$ cat config.mk
export PLATFORM = ihp-sg13g2
export DESIGN_NAME = uart_tx_arbiter
export DESIGN_NICKNAME = d
export VERILOG_FILES = /design/src/rtl/uart_arb_pkg.sv /design/src/rtl/uart_rr_pick.sv /design/src/rtl/uart_tx_arbiter.sv
export SDC_FILE = /design/constraint.sdc
export NUM_CORES = 1
export LEC_CHECK = 0
export BUFFER_PORTS_ARGS = -buffer_cell sg13g2_buf_2
export CAP_MARGIN = 10
export CORE_MARGIN = 24
export CORE_UTILIZATION = 40
export CTS_BUF_LIST = sg13g2_buf_4 sg13g2_buf_8 sg13g2_buf_16
export DETAILED_ROUTE_END_ITERATION = 12
export HOLD_SLACK_MARGIN = 0.15
export PLACE_DENSITY = 0.75
export SLEW_MARGIN = 20
export SYNTH_ARGS = -nofsm -noshare
export SYNTH_HDL_FRONTEND = slang
export SYNTH_SLANG_ARGS = --single-unit
$ cat constraint.sdc
create_clock -name clk -period 1.7 [get_ports clk]
set_clock_uncertainty 0.15 [all_clocks]
set_input_delay 0.255 -clock clk [delete_from_list [all_inputs] [get_ports clk]]
set_output_delay 0.255 -clock clk [all_outputs]
set_load 0.01 [all_outputs]
$ cat src/rtl/uart_arb_pkg.sv
// Shared types and width helpers for the UART TX arbiter.
package uart_arb_pkg;

    typedef enum logic [1:0] {
        IDLE = 2'd0,
        HDR  = 2'd1,
        XFER = 2'd2
    } arb_state_t;

    localparam logic [7:0] TAG_PREFIX = 8'hA0;

    function automatic int unsigned idx_width(input int unsigned n);
        return $clog2(n);
    endfunction

    // Beat counter must be able to hold MAX_BURST itself.
    function automatic int unsigned cnt_width(input int unsigned max_burst);
        return $clog2(max_burst) + 1;
    endfunction

endpackage

$ cat src/rtl/uart_rr_pick.sv
// Rotated priority encoder: first set request at or above rr_ptr, wrapping.
module uart_rr_pick
    import uart_arb_pkg::*;
#(
    parameter int unsigned NUM_REQ = 4
) (
    input  logic [NUM_REQ-1:0]         req,
    input  logic [$clog2(NUM_REQ)-1:0] rr_ptr,
    output logic                       found,
    output logic [$clog2(NUM_REQ)-1:0] index
);

    localparam int unsigned IW = idx_width(NUM_REQ);

    // Scan farthest offset first so the nearest candidate overwrites it.
    always_comb begin
        found = 1'b0;
        index = '0;
        for (int unsigned k = NUM_REQ; k > 0; k--) begin
            if (req[(32'(rr_ptr) + k - 1) % NUM_REQ]) begin
                found = 1'b1;
                index = IW'((32'(rr_ptr) + k - 1) % NUM_REQ);
            end
        end
    end

endmodule

$ cat src/rtl/uart_tx_arbiter.sv
// Burst-granular round-robin arbiter for the UART TX FIFO write port.
// Define UART_ARB_TAG_EN to prefix every grant with a TAG_PREFIX|grant_id header byte.
module uart_tx_arbiter
    import uart_arb_pkg::*;
#(
    parameter int unsigned NUM_REQ   = 4,
    parameter int unsigned MAX_BURST = 16
) (
    input  logic                         clk,
    input  logic                         reset,
    input  logic [NUM_REQ-1:0]           req_valid,
    input  logic [NUM_REQ*8-1:0]         req_data,
    input  logic [NUM_REQ-1:0]           req_last,
    output logic [NUM_REQ-1:0]           req_ready,
    output logic                         tx_wr_en,
    output logic [7:0]                   tx_wr_data,
    input  logic                         tx_full,
    output logic [$clog2(NUM_REQ)-1:0]   grant_id,
    output logic                         busy
);

    localparam int unsigned IW = idx_width(NUM_REQ);
    localparam int unsigned BW = cnt_width(MAX_BURST);

    arb_state_t    state;
    arb_state_t    state_nxt;
    logic [IW-1:0] rr_ptr;
    logic [BW-1:0] beat_cnt;
    logic          pick_found;
    logic [IW-1:0] pick_idx;
    logic          beat;
    logic          burst_end;

    uart_rr_pick #(
        .NUM_REQ (NUM_REQ)
    ) u_pick (
        .req    (req_valid),
        .rr_ptr (rr_ptr),
        .found  (pick_found),
        .index  (pick_idx)
    );

    assign beat      = (state == XFER) && req_valid[grant_id] && !tx_full;
    assign burst_end = beat && (req_last[grant_id] || (beat_cnt == BW'(MAX_BURST - 1)));

    always_ff @(posedge clk) begin
        if (reset) begin
            state <= IDLE;
        end else begin
            state <= state_nxt;
        end
    end

    always_comb begin
        state_nxt = state;
        case (state)
            IDLE: begin
                if (pick_found) begin
`ifdef UART_ARB_TAG_EN
                    state_nxt = HDR;
`else
                    state_nxt = XFER;
`endif
                end
            end
`ifdef UART_ARB_TAG_EN
            HDR: begin
                if (!tx_full) begin
                    state_nxt = XFER;
                end
            end
`endif
            XFER: begin
                if (burst_end) begin
                    state_nxt = IDLE;
                end
            end
            default: state_nxt = IDLE;
        endcase
    end

    // FIFO write port is a zero-latency pass-through of the granted requester.
    always_comb begin
        req_ready  = '0;
        tx_wr_en   = 1'b0;
        tx_wr_data = 8'h00;
        case (state)
`ifdef UART_ARB_TAG_EN
            HDR: begin
                if (!tx_full) begin
                    tx_wr_en   = 1'b1;
                    tx_wr_data = TAG_PREFIX | 8'(grant_id);
                end
            end
`endif
            XFER: begin
                req_ready[grant_id] = !tx_full;
                if (beat) begin
                    tx_wr_en   = 1'b1;
                    tx_wr_data = req_data[32'(grant_id) * 8 +: 8];
                end
            end
            default: ;
        endcase
    end

    // Grant bookkeeping; grant_id is retained in IDLE until the next grant.
    always_ff @(posedge clk) begin
        if (reset) begin
            rr_ptr   <= '0;
            grant_id <= '0;
            beat_cnt <= '0;
            busy     <= 1'b0;
        end else begin
            case (state)
                IDLE: begin
                    if (pick_found) begin
                        grant_id <= pick_idx;
                        busy     <= 1'b1;
                    end
                end
                XFER: begin
                    if (burst_end) begin
                        beat_cnt <= '0;
                        busy     <= 1'b0;
                        rr_ptr   <= (grant_id == IW'(NUM_REQ - 1)) ? '0 : grant_id + IW'(1);
                    end else if (beat) begin
                        beat_cnt <= beat_cnt + BW'(1);
                    end
                end
                default: ;
            endcase
        end
    end

endmodule
; Yosys cells after proc, flatten, opt, wreduce, memory -nomap -nowiden
; Cells that the tools add are included.
[totals]
register_bits = 12
input_bits = 43
output_inout_bits = 16
elab_cells = 78
[classes]
add_sub_neg = 10
order_cmp = 6
eq_ne = 5
shifts = 1
mux = 36
bitwise_logic = 1
reduce_logical = 14
[op_table]
columns = operator, count
row1 = indexed part select 32 x 6 -> 8 bit, 1
row2 = two-way mux 8 bit, 2
row3 = < comparator 2 x 3 -> 1 bit (second input constant), 5
row4 = two-way mux 1 bit, 15
row5 = two-way mux 2 bit, 7
row6 = binary-select mux 1 bit (select 2 bit), 6
row7 = two-way mux 5 bit, 2
row8 = AND reduction 2 bit, 4
row9 = subtractor 2 x 1 -> 2 bit (second input constant), 4
row10 = adder 2 x 1 -> 2 bit (second input constant), 3
row11 = adder 5 x 1 -> 5 bit (second input constant), 1
row12 = equality test 5 x 4 -> 1 bit (second input constant), 1
row13 = adder 2 bit (second input constant), 2
row14 = AND 4 bit, 1
row15 = equality test 2 bit (second input constant), 2
row16 = logical AND 1 bit, 4
row17 = two-way mux 4 bit, 1
row18 = != test 2 bit (second input constant), 2
row19 = one-hot mux 2 bit (2 select lines), 1
row20 = nonzero test 2 bit, 2
row21 = AND reduction 3 bit, 1
row22 = demux 1 bit (select 2 bit), 1
row23 = greater-or-equal comparator 2 x 1 -> 1 bit (second input constant), 1
row24 = logical NOT 2 bit, 1
row25 = other kinds (3), 3

; Depth between registers and ports, before layout
; Gate-level depths: netlist of the first run.
[depth]
ltp_word = 10
ltp_mapped = 7

; By module
; From an unflattened synthesis of the first run, not the netlist that was laid out.
[hier_totals]
cells_unflattened = 95
area_unflattened_um2 = 1633.0
[modules_own_cells]
columns = mod, instances, cells_each, area_each_um2, seq_area_each_um2
row1 = uart_tx_arbiter, 1, 83, 1502.3, 489.9
row2 = uart_rr_pick, 1, 12, 130.6, 0.0

; Least setup slack after synthesis of the first run
; Ideal clock, no wire load.
[synth_path]
path_type = flip-flop to output port
from = reg grant_id[1]
to = out tx_wr_data[2]
arrival_ns = 0.941
slack_ns = 0.354
path_stages_with_launch = 5
n_path_buf = 2
cell_sequence = dfrbpq_1 > buf_16 > buf_1 > mux4_1 > and2_1
[synth_between]
elab_chain_cells = 6
word_cells_on_any_way = 7
cone_classes = 1 x shift / 4 x mux / 2 x reduce/logical
[synth_rtl]
columns = element, line
row1 = "start, declared", uart_tx_arbiter.sv:18  ; output logic [$clog2(NUM_REQ)-1:0] grant_id,
row2 = "start signal, assigned", uart_tx_arbiter.sv:118  ; grant_id <= pick_idx;
row3 = "parallel branches: the longest is 4 deep, another holds indexed part select 32 x 6 -> 8 bit", n/a
row4 = two-way mux 8 bit (*), uart_tx_arbiter.sv:98  ; if (beat) begin
row5 = two-way mux 8 bit (*), uart_tx_arbiter.sv:87  ; case (state)
row6 = "end, declared", uart_tx_arbiter.sv:16  ; output logic [7:0] tx_wr_data,
; Mark *: on every way between the ends. The select of a mux whose other input is x is not followed.

; Worst setup path after layout of the first run
[layout_path]
from = reg grant_id[0]
to = out tx_wr_data[7]
; The elaborated chain is that of the path after synthesis.

==> impl_metrics.tcl, run 1 <==
set metrics [dict create \
    antenna_found_initial 0 \
    drtPass1Iterations 4 \
    criticalPathCategory "flip-flop to output port" \
    cts_tree "done" \
    synth.area.top_cells "dfrbpq_1, mux4_1, buf_16" \
    cp_max_fo 8 \
    grt_pass1_wl_um 7034 \
    post_dp_cell_area_um2 2174 \
    critPathArrivalTime_ns 1.19 \
    yosysTopAreaCell "dfrbpq_1" \
    die_h_um 112.7 \
    p_leak_nw 113.2 \
    rr_worst_depth 6 \
    diodes 0 \
    peakVddDrop_mv 2.389 \
    grt_overflow 0 \
    ctsHtreeMaxLevel 1 \
    cts_root_buf "buf_4" \
    vias 970 \
    vias_per_cell 5.706 \
    cts_buffers 3 \
    synth.top_cell.area_share_pct 29.22 \
    grt_use_metal4_pct 0 \
    drive_gt1_share_pct 40.59 \
    min_from "beat_cnt[2]$_SDFFE_PP0P_" \
    die_w_um 112.7 \
    hold_path.class "flip-flop to flip-flop" \
    synth-main-ff-cell "dfrbpq_1" \
    relSlewSlack_pct 87.59 \
    port_buffers 58 \
    tightest_slew_ns 0.3111 \
    fin_nets 215 \
    drv_slew 0 \
    wire_per_inst_um 27.58 \
    crit_path_start_kind "flip-flop" \
    setup_ws_ns 0.1059 \
    synth_area_per_cell_um2 17.11 \
    cts_setup_buffers 0 \
    hold_viol 0 \
    synth_seq_area_share_pct 29.22 \
    gp_congestion 0.5761 \
    wirelength_um 4689 \
    die_area_um2 12710 \
    worstSetupEndpointType "output port" \
    clock-sinks 10 \
    critical_path.slowest_cell "buf_1" \
    synth_common_cells "dfrbpq_1, mux4_1, a21oi_1" \
    core_area_um2 3890 \
    r2r_slack_ns 0.30 \
    placementRows 16 \
    ant_nets 0 \
    finalSetupViolations 0 \
    hpwl_um 4118 \
    rsz0062_at_grt "false" \
    first_global_vias 998 \
    first_iter_violations 70 \
    path_common_cell "buf_2" \
    grt.busiest_layer "Metal2" \
    grt_util_metal3_pct 6.299 \
    syn_area_um2 1677 \
    io_pins 59 \
    initial_core_util_pct 43.10 \
    ys_types 28 \
    post-route-period-util_pct 93.77 \
    cts.path.max_buffers 2 \
    post-place-ws_ns 0.1680 \
    startpoint "grant_id[0]$_SDFFE_PP0P_" \
    drv_fanout 0 \
    rr_startpoint "grant_id[1]$_SDFFE_PP0P_" \
    grt_max_degree 9 \
    powerDensity_nw_per_um2 259.4 \
    status "complete, no violations" \
    use_metal2_pct 15.67 \
    fmax_mhz 627.3 \
    syn_inst 98 \
    worstHoldPathCells 2 \
    cp.required_ns 1.29 \
    yosysWarnings 1 \
    fin_area_um2 2257 \
    max_stage_delay_ns 0.25 \
    crit_chain "buf_1, buf_2, mux4_1, and2_1, buf_2" \
    ys_ff_latch 10 \
    cts.reportedPaths.clkPinSlew_ns 0.04 \
    drc 0 \
    max-cap-violations 0 \
    grt_use_total_pct 5.193 \
    clk_latency_ns 0.17 \
    taps 0 \
    fin_setup_tns_ns 0 \
    period_needed_ns 1.594 \
    syn2layout_area_growth_pct 34.63 \
]
[critical path, delay by kind of cell, from the launching register on]
family,cells,cell delay (ns)
flip-flops,1,0.24
AND/OR/NAND/NOR,1,0.09
multiplexers,1,0.15
buffers and inverters,3,0.53
[final cells by class]
type	count	area, um2
Inverter	7	39.92
Fill cell	231	1633
Multi-Input combinational cell	74	1007
Tie cell	10	72.58
Clock buffer	3	43.55
Sequential cell	10	489.9
Timing Repair Buffer	66	604.2
[where the power goes]
group          internal [mW]  switching (mW)  total (mW)
sequential             0.326         0.00609       0.332
clock                 0.0647          0.0507       0.115
combinational         0.0812          0.0570       0.138
total                  0.472           0.114       0.585
[worst paths after layout]
kind,endpoint
hold reg to reg,beat_cnt[2]$_SDFFE_PP0P_
setup / recovery,tx_wr_data[7]
setup reg to reg,rr_ptr[0]$_SDFFE_PP0P_
hold / removal,beat_cnt[2]$_SDFFE_PP0P_
[stage by stage]
step | instances | total power [mW] | util (%) | hold WS, ns
2_1_floorplan | 107 | 0.4242 | - | 0.1045
3_3_place_gp | 165 | 0.4666 | 55.88 | 0.1193
3_5_place_dp | 165 | 0.4707 | 55.88 | 0.1229
4_1_cts | 170 | 0.5861 | 57.84 | 0.1767
5_1_grt | 170 | 0.6133 | 58.02 | 0.2066
6_report | 170 | 0.5854 | 58.02 | 0.1787
[routing by layer]
metal	routed length (um)	up-vias
Metal5	0	-
Metal4	89	0
Metal3	1704	22
Metal2	2895	446
Metal1	-	502
[placed cells by master (no fill, tap or decap), types with 2 or more instances in the layout]
| cell type | synthesis | layout |
|---|---|---|
| buf_4 | 0 | 3 |
| o21ai_1 | 6 | 6 |
| inv_1 | 7 | 6 |
| mux4_1 | 10 | 10 |
| buf_1 | 2 | 5 |
| buf_2 | 1 | 59 |
| dlygate4sd3_1 | 0 | 2 |
| and2_1 | 8 | 8 |
| nand2b_1 | 3 | 3 |
| dfrbpq_1 | 10 | 10 |
| tiehi | 1 | 10 |
| nor3_1 | 3 | 3 |
| mux2_1 | 2 | 2 |
| nor2_1 | 6 | 6 |
| a21oi_1 | 9 | 9 |
| nor2_2 | 3 | 3 |
| nor2b_1 | 8 | 7 |
| nand2_1 | 3 | 3 |
| a22oi_1 | 4 | 4 |
[sequential cells by signal (all words and copies together) (netlist names)]
name      flops
beat_cnt      5
busy          1
grant_id      2
rr_ptr        2
[cell families (layout without fill, tap and decap cells)]
| group | count (synthesis) | in the layout | share of synthesized area [%] |
|---|---|---|---|
| AND/OR/NAND/NOR | 40 | 40 | 21.76 |
| flip-flops | 10 | 10 | 29.22 |
| buffers and inverters | 13 | 76 | 10.50 |
| AO/OA/AOI/OAI | 21 | 21 | 12.33 |
| multiplexers | 12 | 12 | 24.89 |
| other | 1 | 10 | 0.4329 |
| XOR/XNOR | 1 | 1 | 0.8659 |
[timing repair]
action / in CTS / in global routing
hold buffers: 2 / 0
endpoints found under the setup margin: 0 / 8
hold endpoints to repair: 3 / 0
resized for setup: 0 / 3
Power figures use the tool's default switching activity.
==> inputs of run 2 (changes only) <==
CELL_PAD_IN_SITES_DETAIL_PLACEMENT = 0   (was default)
CELL_PAD_IN_SITES_GLOBAL_PLACEMENT = 2   (was default)
CORE_UTILIZATION = 28   (was 40)
MAX_ROUTING_LAYER = Metal4   (was default)
PLACE_DENSITY = 0.86   (was 0.75)
==> impl_metrics.tcl, run 2 (synthesized netlist as in run 1, its figures left out) <==
set metrics [dict create \
    crit_family "buffers and inverters" \
    drc 0 \
    largest_reg_flops 5 \
    cts.reportedPaths.clkPinSlew_ns 0.04 \
    finalSetupViolations 0 \
    relSlewSlack_pct 89.00 \
    vias 906 \
    worstSetupEndpointType "output port" \
    clk_latency_ns 0.17 \
    first_global_vias 994 \
    combinationalPowerShare_pct 22.9 \
    clock-sinks 10 \
    drv_slew 0 \
    critical_path.slowest_cell "dfrbpq_2" \
    core_area_um2 5550 \
    path_buf_inv 3 \
    final_cell_mix "buf_2, mux4_1, tiehi" \
    rsz0062_at_grt "false" \
    regMostFlops "beat_cnt" \
    fin_setup_tns_ns 0 \
    fmax_mhz 643.9 \
    post_dp_cell_area_um2 2183 \
    p_int_uw 471.8 \
    cts_buffers 3 \
    grt_pass1_wl_um 7099 \
    fin_area_um2 2263 \
    power_uw 587.7 \
    max-cap-violations 0 \
    hpwl_um 4158 \
    wirelength_um 4644 \
    io_pins 59 \
    grt_overflow 0 \
    wire_per_inst_um 27.16 \
    peakVddDrop_mv 2.440 \
    syn2layout_area_growth_pct 34.96 \
    drive_gt1_share_pct 40.35 \
    fin_nets 216 \
    critPathArrivalTime_ns 1.15 \
    p_seq_share_pct 56.9 \
    largestRegisters "beat_cnt (5), grant_id (2), rr_ptr (2)" \
    cp.required_ns 1.29 \
    max_stage_delay_ns 0.23 \
    cts_tree "done" \
    cts_root_buf "buf_4" \
    p_switching_uw 115.7 \
    drv_fanout 0 \
    port_buffers 58 \
    status "complete, no violations" \
    gp_congestion 0.7302 \
    criticalPathCategory "flip-flop to output port" \
    crit_path_start_kind "flip-flop" \
    powerDensity_nw_per_um2 259.8 \
    hold_path.class "flip-flop to flip-flop" \
    crit_chain "mux4_1, nand2_2, inv_1, buf_1, and2_1, buf_2" \
    antenna_found_initial 0 \
    sw_frac_of_total_pct 19.69 \
    power_frac_clock_pct 20.2 \
    post-place-ws_ns 0.2385 \
    die_w_um 125.4 \
    period_needed_ns 1.553 \
    final_common_cell "buf_2" \
    p_leak_nw 211.8 \
    tightest_slew_ns 0.2758 \
    cp_max_fo 8 \
    die_h_um 125.4 \
    holdWs_ns 0.1776 \
    vias_per_cell 5.298 \
    grt_use_total_pct 5.670 \
    ctsHtreeMaxLevel 1 \
    cts.path.max_buffers 2 \
    initial_core_util_pct 30.21 \
    placementRows 19 \
    grt_max_degree 9 \
    hold_viol 0 \
    ant_nets 0 \
    setup_ws_ns 0.1471 \
    die_area_um2 15720 \
    first_iter_violations 56 \
    drtPass1Iterations 4 \
    post-route-period-util_pct 91.35 \
    diodes 0 \
    taps 0 \
]
## run 2: cell count changes in the layout (fill, tap and decap cells not counted)
cell / before / now
dfrbpq_1: 10 / 8
dfrbpq_2: 0 / 2
inv_1: 6 / 7
buf_1: 5 / 6
nor2b_1: 7 / 8
nor2b_2: 1 / 0
inv_2: 1 / 0
## run 2: repair_timing
item	CTS	global route
setup endpoints to repair	0	7
gates resized for setup	0	2
endpoints found under the hold margin	4	0
setup buffers	0	0
hold buffers	2	0
## run 2: final timing paths
path / start / endpoint / slack (ns) / depth (start not counted)
hold reg to reg: beat_cnt[2]$_SDFFE_PP0P_ / beat_cnt[2]$_SDFFE_PP0P_ / 0.18 / 2
setup reg to reg: grant_id[1]$_SDFFE_PP0P_ / rr_ptr[0]$_SDFFE_PP0P_ / 0.32 / 6
hold / removal: beat_cnt[2]$_SDFFE_PP0P_ / beat_cnt[2]$_SDFFE_PP0P_ / 0.18 / 2
setup / recovery: grant_id[1]$_SDFFE_PP0P_ / tx_wr_data[7] / 0.15 / 6
## run 2: power groups by stage
stage,Combinational (mW),Clock (mW),Sequential [mW]
floorplan,0.0896,0,0.335
detailed placement,0.134,0,0.338
global route,0.148,0.134,0.336
global placement,0.132,0,0.338
CTS,0.136,0.123,0.334
finish,0.134,0.119,0.335
## run 2: routing by layer
| metal | up-vias | GRT usage (%) | share of wire (%) | wire length (um) |
|---|---|---|---|---|
| Metal1 | 505 | - | - | - |
| Metal3 | 10 | 5.543 | 39 | 1808 |
| Metal4 | 0 | 0 | 0.99 | 46 |
| Metal2 | 391 | 11.51 | 60 | 2789 |
| Metal5 | - | - | 0 | 0 |
## run 2: worst reg2reg max path: stages (launching register included)
cell,delay [ns]
dfrbpq_2,0.25
buf_1,0.23
mux4_1,0.27
a21oi_2,0.11
nor2_2,0.07
mux2_1,0.14
nor2_2,0.04
## run 2: area by class of cell
type / count / area (um2)
Inverter: 7 / 38.10
Clock buffer: 3 / 43.55
Tie cell: 10 / 72.58
Sequential cell: 10 / 493.5
Timing Repair Buffer: 67 / 611.5
Fill cell: 378 / 3288
Multi-Input combinational cell: 74 / 1003
## run 2: stage by stage
stage,util [%],instances
floorplan,-,107
global placement,39.33,166
detailed placement,39.33,166
CTS,40.70,171
global route,40.77,171
finish,40.77,171
==> inputs of run 3 (changes only) <==
RECOVER_POWER = 25   (was default)
==> impl_metrics.tcl, run 3 (synthesized netlist as in run 1, its figures left out) <==
set metrics [dict create \
    crit_family "buffers and inverters" \
    regMostFlops "beat_cnt" \
    fmax_mhz 642.2 \
    drive_gt1_share_pct 38.01 \
    powerDensity_nw_per_um2 260.1 \
    max_stage_delay_ns 0.23 \
    gp_congestion 0.7302 \
    drv_slew 0 \
    hpwl_um 4158 \
    relSlewSlack_pct 88.98 \
    port_buffers 58 \
    wirelength_um 4662 \
    max-cap-violations 0 \
    core_area_um2 5550 \
    cp.required_ns 1.29 \
    fin_nets 216 \
    largestRegisters "beat_cnt (5), grant_id (2), rr_ptr (2)" \
    critical_path.slowest_cell "dfrbpq_2" \
    drv_fanout 0 \
    initial_core_util_pct 30.21 \
    placementRows 19 \
    cp_max_fo 8 \
    grt_overflow 0 \
    critPathArrivalTime_ns 1.15 \
    crit_path_start_kind "flip-flop" \
    vias_per_cell 5.339 \
    diodes 0 \
    period_needed_ns 1.557 \
    p_leak_nw 211.9 \
    grt_use_total_pct 5.670 \
    post-route-period-util_pct 91.60 \
    tightest_slew_ns 0.2764 \
    criticalPathCategory "flip-flop to output port" \
    final_common_cell "buf_2" \
    syn2layout_area_growth_pct 34.52 \
    finalSetupViolations 0 \
    fin_setup_tns_ns 0 \
    first_iter_violations 51 \
    drtPass1Iterations 4 \
    wire_per_inst_um 27.26 \
    stdcell_count 171 \
    antenna_found_initial 0 \
    cts_tree "done" \
    dp.cells 166 \
    hold_path.class "flip-flop to flip-flop" \
    die_h_um 125.4 \
    cts_buffers 3 \
    peakVddDrop_mv 2.439 \
    die_area_um2 15720 \
    taps 0 \
    hold_viol 0 \
    drc 0 \
    cts.path.max_buffers 2 \
    ant_nets 0 \
    grt_max_degree 9 \
    io_pins 59 \
    cts_root_buf "buf_4" \
    cts.reportedPaths.clkPinSlew_ns 0.04 \
    first_global_vias 994 \
    clk_latency_ns 0.17 \
    status "complete, no violations" \
    rsz0062_at_grt "false" \
    ctsHtreeMaxLevel 1 \
    worstSetupEndpointType "output port" \
    largest_reg_flops 5 \
    clock-sinks 10 \
    final_cell_mix "buf_2, mux4_1, tiehi, buf_1, a21oi_1" \
    grt_pass1_wl_um 7099 \
    cts_setup_buffers 0 \
    crit_chain "mux4_1, nand2_2, inv_1, buf_1, and2_1, buf_2" \
    path_buf_inv 3 \
    vias 913 \
    die_w_um 125.4 \
]
## run 3: final timing paths
path,start,to,slack (ns),depth (start not counted)
max reg2reg,grant_id[1]$_SDFFE_PP0P_,rr_ptr[0]$_SDFFE_PP0P_,0.32,6
max,grant_id[1]$_SDFFE_PP0P_,tx_wr_data[7],0.14,6
min,beat_cnt[2]$_SDFFE_PP0P_,beat_cnt[2]$_SDFFE_PP0P_,0.18,2
min reg2reg,beat_cnt[2]$_SDFFE_PP0P_,beat_cnt[2]$_SDFFE_PP0P_,0.18,2
## run 3: area by class of cell
type / count / area, um2
tie cells: 10 / 72.58
flip-flops and latches: 10 / 493.5
inverters: 7 / 38.10
fillers: 379 / 3295
clock buffers: 3 / 43.55
multi-input cells: 74 / 1003
repair buffers: 67 / 604.2
## run 3: tightest hold or removal path: cells and delay by family (launching register included)
family         cells  cell delay (ns)
AO/OA/AOI/OAI      2             0.10
flip-flops         1             0.19
## run 3: where the power goes
| group | total [mW] | switching [mW] | internal, mW |
|---|---|---|---|
| Clock | 0.119 | 0.0536 | 0.0648 |
| Combinational | 0.134 | 0.0540 | 0.0796 |
| Sequential | 0.335 | 0.00819 | 0.326 |
## run 3: per-layer routing
layer	vias to the layer above	wire (um)	track usage, %	part of all wire [%]
Metal5	-	0	-	0
Metal1	505	-	-	-
Metal2	404	2825	11.51	61
Metal3	4	1830	5.543	39
Metal4	0	6	0	0.13
## run 3: what timing repair did
item,in CTS,in global routing
resized for setup,0,2
setup endpoints to repair,0,7
hold buffers,2,0
endpoints found under the hold margin,4,0
## run 3: metrics by stage
step                      power, mW  hold slack, ns  cell area (um2)  utilization [%]  setup slack, ns
after floorplan              0.4242          0.1045             1742                -           0.3539
after global placement       0.4698          0.1163             2183            39.33           0.2486
after detailed placement     0.4717          0.1229             2183            39.33           0.2385
after CTS                    0.5923          0.1798             2259            40.70          0.05720
after global routing         0.6161          0.2005             2255            40.63         0.005451
final                        0.5867          0.1775             2255            40.63           0.1428
